File: src/rtl/wm_sched_pkg.sv
// rtl/wm_sched_pkg.sv - shared types, program codes and duration lookup for the wash program scheduler
package wm_sched_pkg;

    typedef enum logic [2:0] {
        ST_IDLE      = 3'd0,
        ST_START     = 3'd1,
        ST_FILL_WAIT = 3'd2,
        ST_WASH      = 3'd3,
        ST_DRAIN     = 3'd4,
        ST_SPIN      = 3'd5,
        ST_FAULT     = 3'd6
    } state_t;

    localparam logic [1:0] PROG_QUICK  = 2'd0;
    localparam logic [1:0] PROG_NORMAL = 2'd1;
    localparam logic [1:0] PROG_HEAVY  = 2'd2;
    localparam logic [1:0] PROG_RSVD   = 2'd3;

    // Reserved code falls back to the quick durations; callers never load it.
    function automatic int unsigned prog_duration(
        input logic [1:0]  prog,
        input logic        want_spin,
        input int unsigned wash_quick,
        input int unsigned wash_normal,
        input int unsigned wash_heavy,
        input int unsigned spin_quick,
        input int unsigned spin_normal,
        input int unsigned spin_heavy
    );
        int unsigned wash_ticks;
        int unsigned spin_ticks;
        case (prog)
            PROG_NORMAL: begin wash_ticks = wash_normal; spin_ticks = spin_normal; end
            PROG_HEAVY:  begin wash_ticks = wash_heavy;  spin_ticks = spin_heavy;  end
            default:     begin wash_ticks = wash_quick;  spin_ticks = spin_quick;  end
        endcase
        return want_spin ? spin_ticks : wash_ticks;
    endfunction

endpackage

File: src/rtl/wm_tick_counter.sv
// rtl/wm_tick_counter.sv - loadable tick-enabled counter that saturates at zero (down) or at LIMIT (up)
module wm_tick_counter #(
    parameter int unsigned     TW       = 8,
    parameter bit              COUNT_UP = 1'b0,
    parameter logic [TW-1:0]   LIMIT    = '0
) (
    input  logic          clk_i,
    input  logic          reset_i,
    input  logic          load_i,
    input  logic [TW-1:0] load_val_i,
    input  logic          tick_i,
    output logic [TW-1:0] count_o,
    output logic          flag_o
);

    logic [TW-1:0] count_q;
    logic [TW-1:0] count_d;

    assign flag_o  = COUNT_UP ? (count_q == LIMIT) : (count_q == '0);
    assign count_o = count_q;

    // A load on the same cycle as a tick wins, so the tick is dropped.
    always_comb begin
        count_d = count_q;
        if (load_i) begin
            count_d = load_val_i;
        end else if (tick_i && !flag_o) begin
            count_d = COUNT_UP ? count_q + 1'b1 : count_q - 1'b1;
        end
    end

    always_ff @(posedge clk_i) begin
        if (reset_i) begin
            count_q <= '0;
        end else begin
            count_q <= count_d;
        end
    end

endmodule

File: src/rtl/wash_program_scheduler.sv
// rtl/wash_program_scheduler.sv - sequences start, wash and spin timeouts for the washing-machine cycle FSM
module wash_program_scheduler
    import wm_sched_pkg::*;
#(
    parameter int unsigned TW          = 8,
    parameter int unsigned WASH_QUICK  = 20,
    parameter int unsigned WASH_NORMAL = 45,
    parameter int unsigned WASH_HEAVY  = 70,
    parameter int unsigned SPIN_QUICK  = 10,
    parameter int unsigned SPIN_NORMAL = 15,
    parameter int unsigned SPIN_HEAVY  = 20,
    parameter int unsigned WDOG_TICKS  = 120
) (
    input  logic          clock_i,
    input  logic          reset_i,
    input  logic          tick_i,
    input  logic [1:0]    program_sel_i,
    input  logic          start_req_i,
    input  logic          door_close_i,
    input  logic          door_lock_i,
    input  logic          motor_on_i,
    input  logic          drained_valve_on_i,
    input  logic          drained_i,
    output logic          start_o,
    output logic          cycle_timeout_o,
    output logic          spin_timeout_o,
    output logic          busy_o,
    output logic [TW-1:0] remaining_o,
    output logic          prog_err_o,
    output logic          complete_o,
    output logic          fault_o
);

    state_t        state_q;
    logic [1:0]    prog_q;
    logic          start_q;
    logic          cycle_timeout_q;
    logic          spin_timeout_q;
    logic          busy_q;
    logic          prog_err_q;
    logic          complete_q;
    logic          fault_q;

    logic          start_ok;
    logic          drain_done;
    logic          ph_load;
    logic [TW-1:0] ph_load_val;
    logic          ph_tick;
    logic [TW-1:0] ph_cnt;
    logic          ph_zero;
    logic          wd_load;
    logic          wd_tick;
    logic          wd_expired;
    logic [TW-1:0] wd_cnt_unused;

    assign start_ok   = start_req_i && door_close_i;
    assign drain_done = drained_i && drained_valve_on_i;

    // The phase counter also consumes a tick on the edge that enters WASH or SPIN,
    // since it was already loaded on an earlier cycle.
    always_comb begin
        ph_load     = 1'b0;
        ph_load_val = '0;
        ph_tick     = 1'b0;
        wd_load     = 1'b0;
        wd_tick     = 1'b0;
        case (state_q)
            ST_IDLE: begin
                if (start_ok && program_sel_i != PROG_RSVD) begin
                    ph_load     = 1'b1;
                    ph_load_val = TW'(prog_duration(program_sel_i, 1'b0,
                                      WASH_QUICK, WASH_NORMAL, WASH_HEAVY,
                                      SPIN_QUICK, SPIN_NORMAL, SPIN_HEAVY));
                end
            end
            ST_START: begin
                wd_load = door_lock_i;
            end
            ST_FILL_WAIT: begin
                wd_tick = tick_i;
                ph_tick = tick_i && motor_on_i;
            end
            ST_WASH: begin
                if (ph_zero) begin
                    ph_load     = 1'b1;
                    ph_load_val = TW'(prog_duration(prog_q, 1'b1,
                                      WASH_QUICK, WASH_NORMAL, WASH_HEAVY,
                                      SPIN_QUICK, SPIN_NORMAL, SPIN_HEAVY));
                    wd_load     = 1'b1;
                end else begin
                    ph_tick = tick_i;
                end
            end
            ST_DRAIN: begin
                wd_tick = tick_i;
                ph_tick = tick_i && drain_done;
            end
            ST_SPIN: begin
                ph_tick = tick_i;
            end
            default: begin
            end
        endcase
    end

    wm_tick_counter #(
        .TW       (TW),
        .COUNT_UP (1'b0),
        .LIMIT    ('0)
    ) u_phase_cnt (
        .clk_i      (clock_i),
        .reset_i    (reset_i),
        .load_i     (ph_load),
        .load_val_i (ph_load_val),
        .tick_i     (ph_tick),
        .count_o    (ph_cnt),
        .flag_o     (ph_zero)
    );

    wm_tick_counter #(
        .TW       (TW),
        .COUNT_UP (1'b1),
        .LIMIT    (TW'(WDOG_TICKS))
    ) u_wdog_cnt (
        .clk_i      (clock_i),
        .reset_i    (reset_i),
        .load_i     (wd_load),
        .load_val_i ('0),
        .tick_i     (wd_tick),
        .count_o    (wd_cnt_unused),
        .flag_o     (wd_expired)
    );

    always_ff @(posedge clock_i) begin
        if (reset_i) begin
            state_q         <= ST_IDLE;
            prog_q          <= PROG_QUICK;
            start_q         <= 1'b0;
            cycle_timeout_q <= 1'b0;
            spin_timeout_q  <= 1'b0;
            busy_q          <= 1'b0;
            prog_err_q      <= 1'b0;
            complete_q      <= 1'b0;
            fault_q         <= 1'b0;
        end else begin
            cycle_timeout_q <= 1'b0;
            spin_timeout_q  <= 1'b0;
            prog_err_q      <= 1'b0;
            complete_q      <= 1'b0;
            case (state_q)
                ST_IDLE: begin
                    if (start_ok) begin
                        if (program_sel_i == PROG_RSVD) begin
                            prog_err_q <= 1'b1;
                        end else begin
                            prog_q  <= program_sel_i;
                            start_q <= 1'b1;
                            busy_q  <= 1'b1;
                            state_q <= ST_START;
                        end
                    end
                end
                ST_START: begin
                    if (door_lock_i) begin
                        start_q <= 1'b0;
                        state_q <= ST_FILL_WAIT;
                    end
                end
                ST_FILL_WAIT: begin
                    if (motor_on_i) begin
                        state_q <= ST_WASH;
                    end else if (wd_expired) begin
                        fault_q <= 1'b1;
                        state_q <= ST_FAULT;
                    end
                end
                ST_WASH: begin
                    if (ph_zero) begin
                        cycle_timeout_q <= 1'b1;
                        state_q         <= ST_DRAIN;
                    end
                end
                ST_DRAIN: begin
                    if (drain_done) begin
                        state_q <= ST_SPIN;
                    end else if (wd_expired) begin
                        fault_q <= 1'b1;
                        state_q <= ST_FAULT;
                    end
                end
                ST_SPIN: begin
                    if (ph_zero) begin
                        spin_timeout_q <= 1'b1;
                        complete_q     <= 1'b1;
                        busy_q         <= 1'b0;
                        state_q        <= ST_IDLE;
                    end
                end
                ST_FAULT: begin
                    start_q <= 1'b0;
                    busy_q  <= 1'b1;
                    fault_q <= 1'b1;
                end
                default: begin
                    state_q <= ST_IDLE;
                end
            endcase
        end
    end

    assign start_o         = start_q;
    assign cycle_timeout_o = cycle_timeout_q;
    assign spin_timeout_o  = spin_timeout_q;
    assign busy_o          = busy_q;
    assign remaining_o     = ph_cnt;
    assign prog_err_o      = prog_err_q;
    assign complete_o      = complete_q;
    assign fault_o         = fault_q;

endmodule
File: config.mk
export PLATFORM = asap7
export DESIGN_NAME = wash_program_scheduler
export DESIGN_NICKNAME = d
export VERILOG_FILES = /design/src/rtl/wm_sched_pkg.sv /design/src/rtl/wm_tick_counter.sv /design/src/rtl/wash_program_scheduler.sv
export SDC_FILE = /design/constraint.sdc
export NUM_CORES = 1
export LEC_CHECK = 0
export ABC_AREA = 1
export CORE_UTILIZATION = 50
export CORNER = TC
export CTS_BUF_LIST = BUFx4_ASAP7_75t_R
export DETAILED_ROUTE_END_ITERATION = 8
export DONT_BUFFER_PORTS = 1
export PLACE_DENSITY = 0.66
export SYNTH_ARGS = -nofsm -noshare
export SYNTH_HDL_FRONTEND = slang
export SYNTH_SLANG_ARGS = --single-unit
File: constraint.sdc
# times in ps, capacitances in fF
create_clock -name clock_i -period 300 [get_ports clock_i]
set_input_delay 30 -clock clock_i [delete_from_list [all_inputs] [get_ports clock_i]]
set_output_delay 30 -clock clock_i [all_outputs]
set_load 2 [all_outputs]
==> results of run 1 <==
cell type report:
type	instances	area (µm²)
multi-input combinational	179	19.1
clock buffer	4	0.408
sequential	27	7.89
inverter	39	1.84
fill	328	24.4
timing repair buffer	27	2.32
tap	56	1.63
sequential cells by signal, summed over array words and instances (netlist names):
register             flops
busy_o                   1
complete_o               1
cycle_timeout_o          1
fault_o                  1
prog_err_o               1
prog_q                   2
start_o                  1
state_q                  3
u_phase_cnt.count_o      8
u_wdog_cnt.count_o       8
power groups by stage:
stage | registers (mW) | clock network (mW) | logic [mW]
3_5_place_dp | 0.158 | 0 | 0.327
4_1_cts | 0.153 | 0.0577 | 0.330
3_3_place_gp | 0.158 | 0 | 0.327
5_1_grt | 0.154 | 0.0609 | 0.369
6_report | 0.153 | 0.0569 | 0.351
2_1_floorplan | 0.155 | 0 | 0.291
logic make-up after synthesis:
logic type	Yosys count	synth area share (%)
buffers and inverters	46	8.16
xor gates and xnor gates	10	5.47
DFF	27	26.9
AOI/OAI and AO/OA	54	21.1
and+or+nand+nor	115	38.4
layout by cell type, fill, tap and decap left out, types with 3 or more instances in the layout:
cell                   n
AND2x2_ASAP7_75t_R    11
OAI21x1_ASAP7_75t_R   20
NOR2x1_ASAP7_75t_R    35
NAND2x1_ASAP7_75t_R   26
NOR2x2_ASAP7_75t_R     8
INVx2_ASAP7_75t_R      4
XOR2x2_ASAP7_75t_R     9
BUFx2_ASAP7_75t_R      7
OA21x2_ASAP7_75t_R    10
BUFx3_ASAP7_75t_R     19
DFFHQNx1_ASAP7_75t_R  26
NAND3x1_ASAP7_75t_R    3
INVx1_ASAP7_75t_R     33
BUFx4_ASAP7_75t_R      4
AOI21x1_ASAP7_75t_R   18
AND3x1_ASAP7_75t_R    10
OR3x1_ASAP7_75t_R      6
NAND2x2_ASAP7_75t_R    8
AO21x1_ASAP7_75t_R     3
worst min path at each step:
| stage | start | cells after the start | end | slack, ps |
|---|---|---|---|---|
| floorplan | reset_i | 1 | state_q[1] | 25 |
| global placement | reset_i | 1 | state_q[1] | 25 |
| detailed placement | reset_i | 1 | state_q[1] | 26 |
| CTS | motor_on_i | 4 | state_q[2] | 3 |
| global route | reset_i | 3 | cycle_timeout_o | 5 |
| finish | motor_on_i | 4 | state_q[2] | 5 |
cell usage after synthesis (2+ instances only):
| cell type | n |
|---|---|
| BUFx2_ASAP7_75t_R | 4 |
| BUFx3_ASAP7_75t_R | 3 |
| AND3x1_ASAP7_75t_R | 10 |
| DFFHQNx1_ASAP7_75t_R | 27 |
| OR2x2_ASAP7_75t_R | 2 |
| AOI21x1_ASAP7_75t_R | 18 |
| OR3x1_ASAP7_75t_R | 6 |
| AND2x2_ASAP7_75t_R | 11 |
| NAND2x1_ASAP7_75t_R | 27 |
| NOR2x1_ASAP7_75t_R | 35 |
| OA21x2_ASAP7_75t_R | 10 |
| NAND3x1_ASAP7_75t_R | 3 |
| NAND2x2_ASAP7_75t_R | 7 |
| OAI21x1_ASAP7_75t_R | 20 |
| NOR2x2_ASAP7_75t_R | 8 |
| INVx1_ASAP7_75t_R | 33 |
| AO21x1_ASAP7_75t_R | 3 |
| OR4x1_ASAP7_75t_R | 2 |
| INVx2_ASAP7_75t_R | 4 |
| AOI211x1_ASAP7_75t_R | 2 |
| XOR2x2_ASAP7_75t_R | 9 |
| AND4x1_ASAP7_75t_R | 2 |
per-layer routing:
layer | up-vias | global-route usage [%] | share of wire [%]
M7 | - | 0 | 0
M6 | 0 | 0 | 0
M5 | 0 | 1.37 | 3.2
M4 | 19 | 1.77 | 6.5
M3 | 78 | 14.9 | 50
M2 | 1063 | 15.6 | 40
M1 | 846 | - | -
worst reg2reg max path: stages, from the launching register on:
cell and delay [ps]:
DFFHQNx2_ASAP7_75t_R 78, NAND2x2_ASAP7_75t_R 28, NOR2x2_ASAP7_75t_R 22, NAND2x2_ASAP7_75t_R 24, INVx2_ASAP7_75t_R 16, NOR2x2_ASAP7_75t_R 20, BUFx3_ASAP7_75t_R 30, OAI21x1_ASAP7_75t_R 15
NAND2x1_ASAP7_75t_R 19, NOR2x2_ASAP7_75t_R 16, NOR2x2_ASAP7_75t_R 11
per-stage QoR:
| step | area, µm² | setup WS, ps |
|---|---|---|
| after floorplan | 29.3 | -3.76 |
| after global placement | 31.4 | 2.07 |
| after detailed placement | 31.4 | 0.0914 |
| after CTS | 32.4 | 0.201 |
| after global routing | 33.2 | 0.156 |
| final | 33.2 | 11.2 |
timing repair:
action                                  CTS  global route
hold endpoints to repair                  5             0
endpoints found under the setup margin    0             7
gates resized for setup                   0             2
setup buffers                             0             8
hold buffers                              7             0
==> summary.md, run 1 <==
• 0 — DRC Markers
• in2reg — hold crit path type
• 1 — Yosys warning count
• 250 µW — switching pwr
• 13.2% — Area growth syn-to-layout
• 6 — Max Fanout on Critical Path
• 0 — residual antenna-violating net count after detailed routing
• 198 µm — length of routed wiring on M2
• 0 — setup violation total in the final timing report
• no — setup repair after global routing missed its margin
• 561 µW — total power
• 820 µm — wire length of the first global-routing pass
• 16900 mW/mm² — power density over cell area
• 3.46 GHz — max frequency
• 44.7% — Switching Share
• 9.66 µm — height of the die
• 96.3% — Period Utilization, post-route
• 26.9% — sequential cell area fraction in the yosys report
• 0 — max-slew violation count
• built — clock tree from TritonCTS
• 288 — final net count
• 6.04 — vias per inst
• 29 ps — clock-pin slew on the worst setup and hold paths
• 2006 — DR vias
• 0 — global-route congestion overflow total
• 495 µm — detailed-route wire length
• 0.00365 V — worst supply voltage drop on vdd
• 2 — Max clock buf depth
• complete, no violations — outcome
• 334 ps — WP data arrival
• 26.9% — portion of synthesized cell area occupied by the leading cell type
• 51.9% — max-slew headroom at the worst pin
• 0 — max-capacitance violation count
• 3.05 ps — Clock Skew
• NOR2x2_ASAP7_75t_R — most used cell along the critical path
• 0 — number of port buffers
• 346 ps — required time at the endpoint of the critical path
• 1861 — vias in the first global route
• 10 — Crit path depth
• 27.2% — sequential power share
• 0.116 µm² — Mean Syn Cell Area
• 3 — number of buffers created by CTS
• 26 — # IOs
• 263 — net count after synthesis
• 1.49 µm — routed wire length per instance
• DFFHQNx1_ASAP7_75t_R — cell type contributing the most total cell area after synthesis
• 27 — register bit count reported by yosys
• 310 µW — cell internal pwr
• BUFx4_ASAP7_75t_R — Clock Tree Root
• 0 — Hold Vio Cnt, Final
• 27 — violation count after the first detailed-routing iteration
• 252 — Gate Count Post-Synth
• register — kind of capture point of the worst setup path
• 289 ps — time the final worst path needs with I/O delays and setup
• 2 — combined buffer and inverter count along the critical path
• 10.2% — clock group share of total power
• 11 ps — reg-to-reg slack, setup
• DFFHQNx1_ASAP7_75t_R 27%, NOR2x1_ASAP7_75t_R 10%, NAND2x1_ASAP7_75t_R 8.1%, OAI21x1_ASAP7_75t_R 8.0%, AOI21x1_ASAP7_75t_R 7.2% — main area contributors after synthesis
• 248 µm — WL M3
• simple AND/OR/NAND/NOR gates — CP delay by family, top
• DFFHQNx2_ASAP7_75t_R — highest-delay cell along the critical path
• 78 ps — longest individual stage delay on the worst path
• NAND2x2 -> NOR2x2 -> NAND2x2 -> INVx2 -> NOR2x2 -> BUFx3 -> OAI21x1 -> NAND2x1 -> NOR2x2 -> NOR2x2 — crit path cell chain
• 5.20 ps — final hold slack
• 62.6% — combinational group share of total power
• 0% — Synth async-reset ratio
• 10 — number of cells traversed by the worst register-to-register path
• 9.66 µm — x dimension of the die
• 57.7% — utilization after layout
• 50.9% — starting utilization of the core area
• 2 — first-pass iteration count of the detailed router
• state_q[1] — launch point of the worst path
• 313 — Placed Instances
• 332 — non-filler cells in the finished layout
• 27 — CTS sink count
• 93.3 µm² — area of the die
• u_phase_cnt.count_o[2] — Reg-to-Reg End
• 0.575 — weighted congestion reported at the end of routability-driven placement
• 0 — Antenna Cells
• reg2reg — start-to-end type of the worst setup path
• 28 — Synth cell types
• 32 µm — total length of routed M4 wires
• 28 — number of cell rows
• 57.6 µm² — Core ar.
• register — startpoint types
• 154 ps — transition at the pin with the smallest max-transition slack
• u_phase_cnt.count_o[2] — timing endpoint of the critical path
• 16 — largest net degree at the start of global routing
• 55 ps — clock latency of the later-clocked register in the worst-skew pair
• state_q[1] — Reg2Reg Launch Point
• 29.7 nW — leakage dissipation
• 7.00% — GR Util All Layers
• 29.3 µm² — summed instance area of the synthesized netlist
• DFFHQNx1_ASAP7_75t_R — prevailing post-synth register cell
• 32.2% — share of post-route cells with drive strength above 1
• 1 — depth of the CTS H-tree
• 0 ps — accumulated negative setup slack
• 390 µm — final HPWL from detailed placement
(Power assumes the default switching activity.)
==> run 2: changes to the inputs <==
--- a/config.mk
+++ b/config.mk
@@ -14,4 +14,6 @@
 export PLACE_DENSITY = 0.66
 export SYNTH_ARGS = -nofsm -noshare
 export SYNTH_HDL_FRONTEND = slang
+export SYNTH_HIERARCHICAL = 1
+export SYNTH_MINIMUM_KEEP_SIZE = 0
 export SYNTH_SLANG_ARGS = --single-unit
==> run 2 against run 1 <==
Routed wire length increased by 13%. Largest power group unchanged. Synthesized area increased by 12%. Power decreased by 21%. Largest cell class unchanged. Worst hold slack got worse by 5.1 ps. Combinational power decreased by 30%. Via count increased by 10%. Non-clock buffer count increased by 2.
==> summary.md, run 2 <==
• 0 — global-route congestion overflow total, unchanged
• 36.2 nW — leakage dissipation, +22%
• 2 — first-pass iteration count of the detailed router, unchanged
• 55 ps — clock latency of the later-clocked register in the worst-skew pair, about the same
• 0 ps — accumulated negative setup slack, unchanged
• 0% — post-synthesis share of cell area spent on full adders, half adders and majority gates, unchanged
• 0 — residual antenna-violating net count after detailed routing, unchanged
• 29 — number of cell rows, +3.6%
• 34 — Yosys warning count, +33
• 0 — setup violation total in the final timing report, unchanged
• 2207 — DR vias, +10%
• 102 µm² — area of the die, +9.8%
• 32 — Synth cell types, +14%
• 332 ps — WP data arrival, -2 ps
• 1 — depth of the CTS H-tree, unchanged
• 0 — Antenna Cells, unchanged
• 357 — Placed Instances, +14%
• 59.5% — utilization after layout, +1.8 points
• 36.5% — share of post-route cells with drive strength above 1, +4.3 points
• 4.38% — xor and xnor area share after synthesis, -1.1 points
• 0 — Hold Vio Cnt, Final, unchanged
• state_q[1] — Reg2Reg Launch Point
• 0 — number of port buffers, unchanged
• 20 — largest net degree at the start of global routing, +4
• 281 µm — WL M3, +13%
• INVx1_ASAP7_75t_R — commonest non-fill, non-tap cell in the layout
• 9 — number of cells traversed by the worst register-to-register path, -1
• 35 x INVx1_ASAP7_75t_R, 32 x NAND2x1_ASAP7_75t_R, 27 x AOI21x1_ASAP7_75t_R — commonest cells after routing, fill and taps aside
• 373 — non-filler cells in the finished layout, +12%
• 2 — Max clock buf depth, unchanged
• 38 x INVx1_ASAP7_75t_R, 33 x NAND2x1_ASAP7_75t_R, 27 x AOI21x1_ASAP7_75t_R, 27 x DFFHQNx1_ASAP7_75t_R, 24 x NOR2x1_ASAP7_75t_R — top cells by count, synth
• register — kind of capture point of the worst setup path
• in2reg — hold crit path type
• 9.17 ps — post-route worst setup slack, -2.03 ps
• INVx1_ASAP7_75t_R — count leader, synth
• 4.87 ps — pre-CTS worst setup slack, +4.77 ps
• 27 — CTS sink count, unchanged
• 2.77 ps — Clock Skew, -0.277 ps
• 9 ps — reg-to-reg slack, setup, -2 ps
• 7.11% — GR Util All Layers, +0.12 points
• 29 ps — clock-pin slew on the worst setup and hold paths, about the same
• 3.44 GHz — max frequency, -0.70%
• 3 — number of buffers created by CTS, unchanged
• 23.9% — sequential cell area fraction in the yosys report, -3.0 points
• 63.0 µm² — Core ar., +9.4%
• BUFx4_ASAP7_75t_R — Clock Tree Root
• 23.8% — area fraction in compound gates after synthesis, +2.8 points
• 37.0% — Simple-Gate Fraction of Synth Area, -1.5 points
• 282 — Gate Count Post-Synth, +12%
• 52.3% — starting utilization of the core area, +1.4 points
• 62.9% — max-slew headroom at the worst pin, +11 points
• 6 — Max Fanout on Critical Path, unchanged
• 557 µm — detailed-route wire length, +13%
• 33.0 µm² — summed instance area of the synthesized netlist, +12%
• 0.00258 V — worst supply voltage drop on vdd, -29%
• simple AND/OR/NAND/NOR gates — combinational family with the most area after synthesis
• 1.49 µm — routed wire length per instance, +0.16%
• 327 — final net count, +14%
• 13.7% — Area growth syn-to-layout
• 0 — max-slew violation count, unchanged
• 39 µm — total length of routed M4 wires, +22%
• 2159 — vias in the first global route, +16%
• u_phase_cnt/count_o[2] — Reg-to-Reg End
• complete, no violations — outcome
• 26 — # IOs, unchanged
• 0 — max-capacitance violation count, unchanged
• 0 — DRC Markers, unchanged
• 28 — violation count after the first detailed-routing iteration, +3.7%
• state_q[1] — launch point of the worst path
• 0.542 — weighted congestion reported at the end of routability-driven placement, -5.7%
• 0% — Synth async-reset ratio, unchanged
• prog_err_o — hold worst-path end
• built — clock tree from TritonCTS
• reg2reg — start-to-end type of the worst setup path
• DFFHQNx1_ASAP7_75t_R — cell type contributing the most total cell area after synthesis
• 27 — register bit count reported by yosys, unchanged
• 23.9% — portion of synthesized cell area occupied by the leading cell type, -3.0 points
• DFFHQNx1_ASAP7_75t_R 24%, AOI21x1_ASAP7_75t_R 9.6%, NAND2x1_ASAP7_75t_R 8.8%, NOR2x1_ASAP7_75t_R 6.4%, INVx1_ASAP7_75t_R 5.0% — main area contributors after synthesis
• register — startpoint types
• 291 ps — time the final worst path needs with I/O delays and setup, +2.03 ps
• 11800 mW/mm² — power density over cell area, -30%
• DFFHQNx1_ASAP7_75t_R — prevailing post-synth register cell
• 119 ps — transition at the pin with the smallest max-transition slack, -35.0 ps
• 341 ps — required time at the endpoint of the critical path, -5 ps
• 945 µm — wire length of the first global-routing pass, +15%
• 226 µm — length of routed wiring on M2, +14%
• 449 µm — final HPWL from detailed placement, +15%
• 10.1 µm — height of the die, +4.8%
• 3 — number of instances on the worst hold path, -1
• door_close_i — hold_sp
• 0.117 µm² — Mean Syn Cell Area, +0.47%
• 96.9% — Period Utilization, post-route, +0.68 points
• 10.1 µm — x dimension of the die, +4.8%
• 5.92 — vias per inst, -2.1%
[run 2: cells by family (layout without fill, tap and decap cells)]
logic type      after synthesis  in the layout
flops                        27             27
simple gates                114            114
xor+xnor                      9              9
other cells                   1              9
compound gates               72             72
buf+inv                      59             84
[run 2: power breakdown]
part	internal, mW	switching, mW
clock	0.0242	0.0334
sequential	0.127	0.0128
combinational	0.102	0.144
[run 2: worst max-delay path by stage]
stage,to,depth (start not counted)
6_report,u_phase_cnt/count_o[2],9
5_1_grt,u_phase_cnt/count_o[2],9
4_1_cts,u_wdog_cnt/count_o[3],12
3_5_place_dp,u_wdog_cnt/count_o[3],12
3_3_place_gp,u_phase_cnt/count_o[2],9
2_1_floorplan,u_phase_cnt/count_o[1],13
[run 2: final cells by class]
class | instances | area, µm²
Timing Repair Buffer | 29 | 2.70
Multi-Input combinational cell | 195 | 21.6
Sequential cell | 27 | 7.90
Inverter | 51 | 2.76
Fill cell | 389 | 25.5
Tap cell | 58 | 1.69
Clock buffer | 4 | 0.408
Tie cell | 9 | 0.394
[run 2: worst max-delay path: stages, from the launching register on]
cell and delay (ps):
DFFHQNx2_ASAP7_75t_R 82, BUFx6f_ASAP7_75t_R 30, AND3x1_ASAP7_75t_R 26, AO21x1_ASAP7_75t_R 25
AO22x2_ASAP7_75t_R 29, NAND2x2_ASAP7_75t_R 20, NAND2x2_ASAP7_75t_R 23, INVx5_ASAP7_75t_R 15
NAND2x1_ASAP7_75t_R 12, AOI21x1_ASAP7_75t_R 12
[run 2: layer usage]
layer | global-route usage (%) | vias up | share of wire [%]
M1 | - | 940 | -
M2 | 15.7 | 1189 | 41
M3 | 15.1 | 66 | 50
M4 | 1.99 | 12 | 7.0
M5 | 1.39 | 0 | 1.6
M6 | 0 | 0 | 0
M7 | 0 | - | 0
[run 2: timing repair]
| item | in CTS | in global routing |
|---|---|---|
| resized for setup | 0 | 5 |
| endpoints found under the hold margin | 23 | 0 |
| endpoints found under the setup margin | 0 | 6 |
| setup buffers | 0 | 7 |
| hold buffers | 5 | 0 |
[run 2: through the flow]
| step | area (µm²) | power, mW | hold slack [ps] |
|---|---|---|---|
| after floorplan | 33.7 | 0.349 | 22.8 |
| after global placement | 35.9 | 0.375 | 24.2 |
| after detailed placement | 35.9 | 0.375 | 24.3 |
| after CTS | 36.7 | 0.433 | 0.0580 |
| after global routing | 37.5 | 0.460 | 0.768 |
| final | 37.5 | 0.444 | 0.132 |
==> run 3: changes to the inputs <==
--- a/config.mk
+++ b/config.mk
@@ -6,12 +6,14 @@
 export NUM_CORES = 1
 export LEC_CHECK = 0
 export ABC_AREA = 1
+export CORE_ASPECT_RATIO = 0.8
 export CORE_UTILIZATION = 50
 export CORNER = TC
 export CTS_BUF_LIST = BUFx4_ASAP7_75t_R
 export DETAILED_ROUTE_END_ITERATION = 8
 export DONT_BUFFER_PORTS = 1
-export PLACE_DENSITY = 0.66
+export PLACE_DENSITY = 0.7
+export SKIP_LAST_GASP = 1
 export SYNTH_ARGS = -nofsm -noshare
 export SYNTH_HDL_FRONTEND = slang
 export SYNTH_HIERARCHICAL = 1
==> run 3 against run 2 <==
The run now ends with negative hold slack unresolved. Sequential share of layout area is 0.13 points higher. Via count is 1.1% lower. Die area is 0.21% higher. Worst setup slack worse by 2.7 ps. Fmax is 0.94% lower. Critical path type unchanged. Critical endpoint is now u_phase_cnt/count_o[0]. Highest routed layer unchanged.
==> summary.md, run 3 (same netlist as run 2, synthesis figures left out) <==
• 0 — number of port buffers, unchanged
• 9.26 µm — height of the die, -8.5%
• 6.84% — GR Util All Layers, -0.27 points
• 20 — largest net degree at the start of global routing, unchanged
• 103 µm² — area of the die, +0.21%
• 0 — residual antenna-violating net count after detailed routing, unchanged
• 445 µm — final HPWL from detailed placement, -1.0%
• 61.7% — max-slew headroom at the worst pin, -1.2 points
• 445 µW — total power, +0.29%
• 36.0% — share of post-route cells with drive strength above 1, -0.52 points
• BUFx3 -> NAND2x2 -> NOR2x1 -> OA21x2 -> AO22x2 -> NAND2x2 -> NAND2x2 -> INVx5 -> NAND2x1 -> AOI21x1 — crit path cell chain
• BUFx4_ASAP7_75t_R — Clock Tree Root
• 23 — violation count after the first detailed-routing iteration, -18%
• register — startpoint types
• 2 — combined buffer and inverter count along the critical path, unchanged
• -1.10 ps — final hold slack, -1.23 ps
• 6 — Max Fanout on Critical Path, unchanged
• 340 ps — required time at the endpoint of the critical path, about the same
• 1 — depth of the CTS H-tree, unchanged
• 37.2 µm² — Finished Cell Area, -0.82%
• 11.1 µm — x dimension of the die, +9.5%
• 0 — DRC Markers, unchanged
• 63.3 µm² — Core ar., +0.49%
• 294 ps — time the final worst path needs with I/O delays and setup, +2.74 ps
• register — kind of capture point of the worst setup path
• reg2reg — start-to-end type of the worst setup path
• 2 — first-pass iteration count of the detailed router, unchanged
• 4.24 ps — Clock Skew, +1.46 ps
• 3.41 GHz — max frequency, -0.94%
• 922 µm — wire length of the first global-routing pass, -2.4%
• 12.7% — Area growth syn-to-layout
• yes — setup repair after global routing missed its margin
• 2 — Max clock buf depth, unchanged
• 52.1% — starting utilization of the core area, -0.25 points
• DFFHQNx1_ASAP7_75t_R — highest-delay cell along the critical path
• 1.51 µm — routed wire length per instance, +1.4%
• simple AND/OR/NAND/NOR gates — CP delay by family, top
• 123 ps — transition at the pin with the smallest max-transition slack, +3.81 ps
• 27 — CTS sink count, unchanged
• INVx1_ASAP7_75t_R — commonest non-fill, non-tap cell in the layout
• 1 — Hold Vio Cnt, Final, +1
• 0.591 — weighted congestion reported at the end of routability-driven placement, +9.1%
• 31 ps — clock-pin slew on the worst setup and hold paths, +2 ps
• in2reg — hold crit path type
• 36.1 nW — leakage dissipation, -0.15%
• finished, violations left — outcome
• 0 — max-capacitance violation count, unchanged
• 0 — global-route congestion overflow total, unchanged
• 554 µm — detailed-route wire length, -0.54%
• 0 — setup violation total in the final timing report, unchanged
• 1972 — vias in the first global route, -8.7%
• 326 — final net count, -0.31%
• 380 — fill cell instance count of the final layout, -2.3%
• 0 — Antenna Cells, unchanged
• 2183 — DR vias, -1.1%
• 35.6 µm² — area post-placement, -0.89%
• 5.96 — vias per inst, +0.80%
• 97.9% — Period Utilization, post-route, +0.91 points
• built — clock tree from TritonCTS
• negative hold slack — violations in the final reports
• NAND2x2_ASAP7_75t_R — most used cell along the critical path
• 3 — number of buffers created by CTS, unchanged
• 34 x INVx1_ASAP7_75t_R, 33 x NAND2x1_ASAP7_75t_R, 27 x AOI21x1_ASAP7_75t_R — commonest cells after routing, fill and taps aside
• 334 ps — WP data arrival, +2 ps
• 68 ps — longest individual stage delay on the worst path, -14 ps
• 0 — max-slew violation count, unchanged
• 21.6 µm² — area occupied by multi-input gates, -0.27%
• 0.00331 V — worst supply voltage drop on vdd, +29%
• 26 — number of cell rows, -10%
• 12000 mW/mm² — power density over cell area, +1.1%
• 56 ps — clock latency of the later-clocked register in the worst-skew pair, about the same
• 26 — # IOs, unchanged
• 7.89 µm² — area taken by flip-flops and latches, -0.18%
==> run 3: changes by cell type in the layout (fill, tap and decap cells not counted) <==
cell	change
NAND2x2_ASAP7_75t_R	-1
DFFHQNx1_ASAP7_75t_R	+1
DFFHQNx2_ASAP7_75t_R	-1
BUFx2_ASAP7_75t_R	-1
INVx2_ASAP7_75t_R	+1
NAND2x1_ASAP7_75t_R	+1
INVx1_ASAP7_75t_R	-1
==> run 3: worst register-to-register path, stage by stage (launching register included) <==
cell                  delay (ps)
DFFHQNx1_ASAP7_75t_R          68
BUFx3_ASAP7_75t_R             30
NAND2x2_ASAP7_75t_R           17
NOR2x1_ASAP7_75t_R            15
OA21x2_ASAP7_75t_R            31
AO22x2_ASAP7_75t_R            32
NAND2x2_ASAP7_75t_R           19
NAND2x2_ASAP7_75t_R           23
INVx5_ASAP7_75t_R             18
NAND2x1_ASAP7_75t_R           13
AOI21x1_ASAP7_75t_R           12
==> run 3: final timing paths <==
path	end	start	depth (start not counted)	slack, ps
max	u_phase_cnt/count_o[0]	state_q[0]	10	6
min	prog_err_o	door_close_i	3	-1
max reg2reg	u_phase_cnt/count_o[0]	state_q[0]	10	6
min reg2reg	fault_o	fault_o	1	54
==> run 3: power by group <==
group / switching (mW) / internal [mW] / leakage (nW) / total (mW)
sequential: 0.0123 / 0.127 / 6.02 / 0.139
combinational: 0.145 / 0.102 / 29.6 / 0.248
clock: 0.0335 / 0.0242 / 0.477 / 0.0577
total: 0.191 / 0.254 / 36.1 / 0.445
==> run 3: cell type report <==
type | instances | share of cell area, %
multi-input combinational | 195 | 58.0
sequential | 27 | 21.2
inverter | 51 | 7.45
timing repair buffer | 28 | 7.06
tap | 52 | 4.08
clock buffer | 4 | 1.10
tie | 9 | 1.06
==> run 3: per-stage QoR <==
step	setup TNS, ps	instances	worst slack, ps	util, %
floorplan	-216	290	-20.3	-
global placement	-0.757	350	-0.757	56.3
detailed placement	-23.5	350	-5.49	56.3
CTS	0	360	3.03	57.8
global route	-0.656	366	-0.656	58.7
finish	0	366	6.43	58.7
==> run 3: repair_timing <==
action / 4_1_cts / 5_1_grt
hold buffers: 4 / 0
pin swaps: 0 / 3
setup buffers: 2 / 6
hold endpoints to repair: 23 / 0
resized for setup: 1 / 2
setup endpoints to repair: 6 / 13
==> run 3: per-layer routing <==
layer  vias up  part of all wire (%)  GRT usage (%)  wire (µm)
M1         937                     -              -          -
M2        1173                    45           16.6        251
M3          62                    46           13.0        255
M4          11                   5.8           2.16         32
M5           0                   2.7           1.47         15
M6           0                     0              0          0
M7           -                     0              0          0
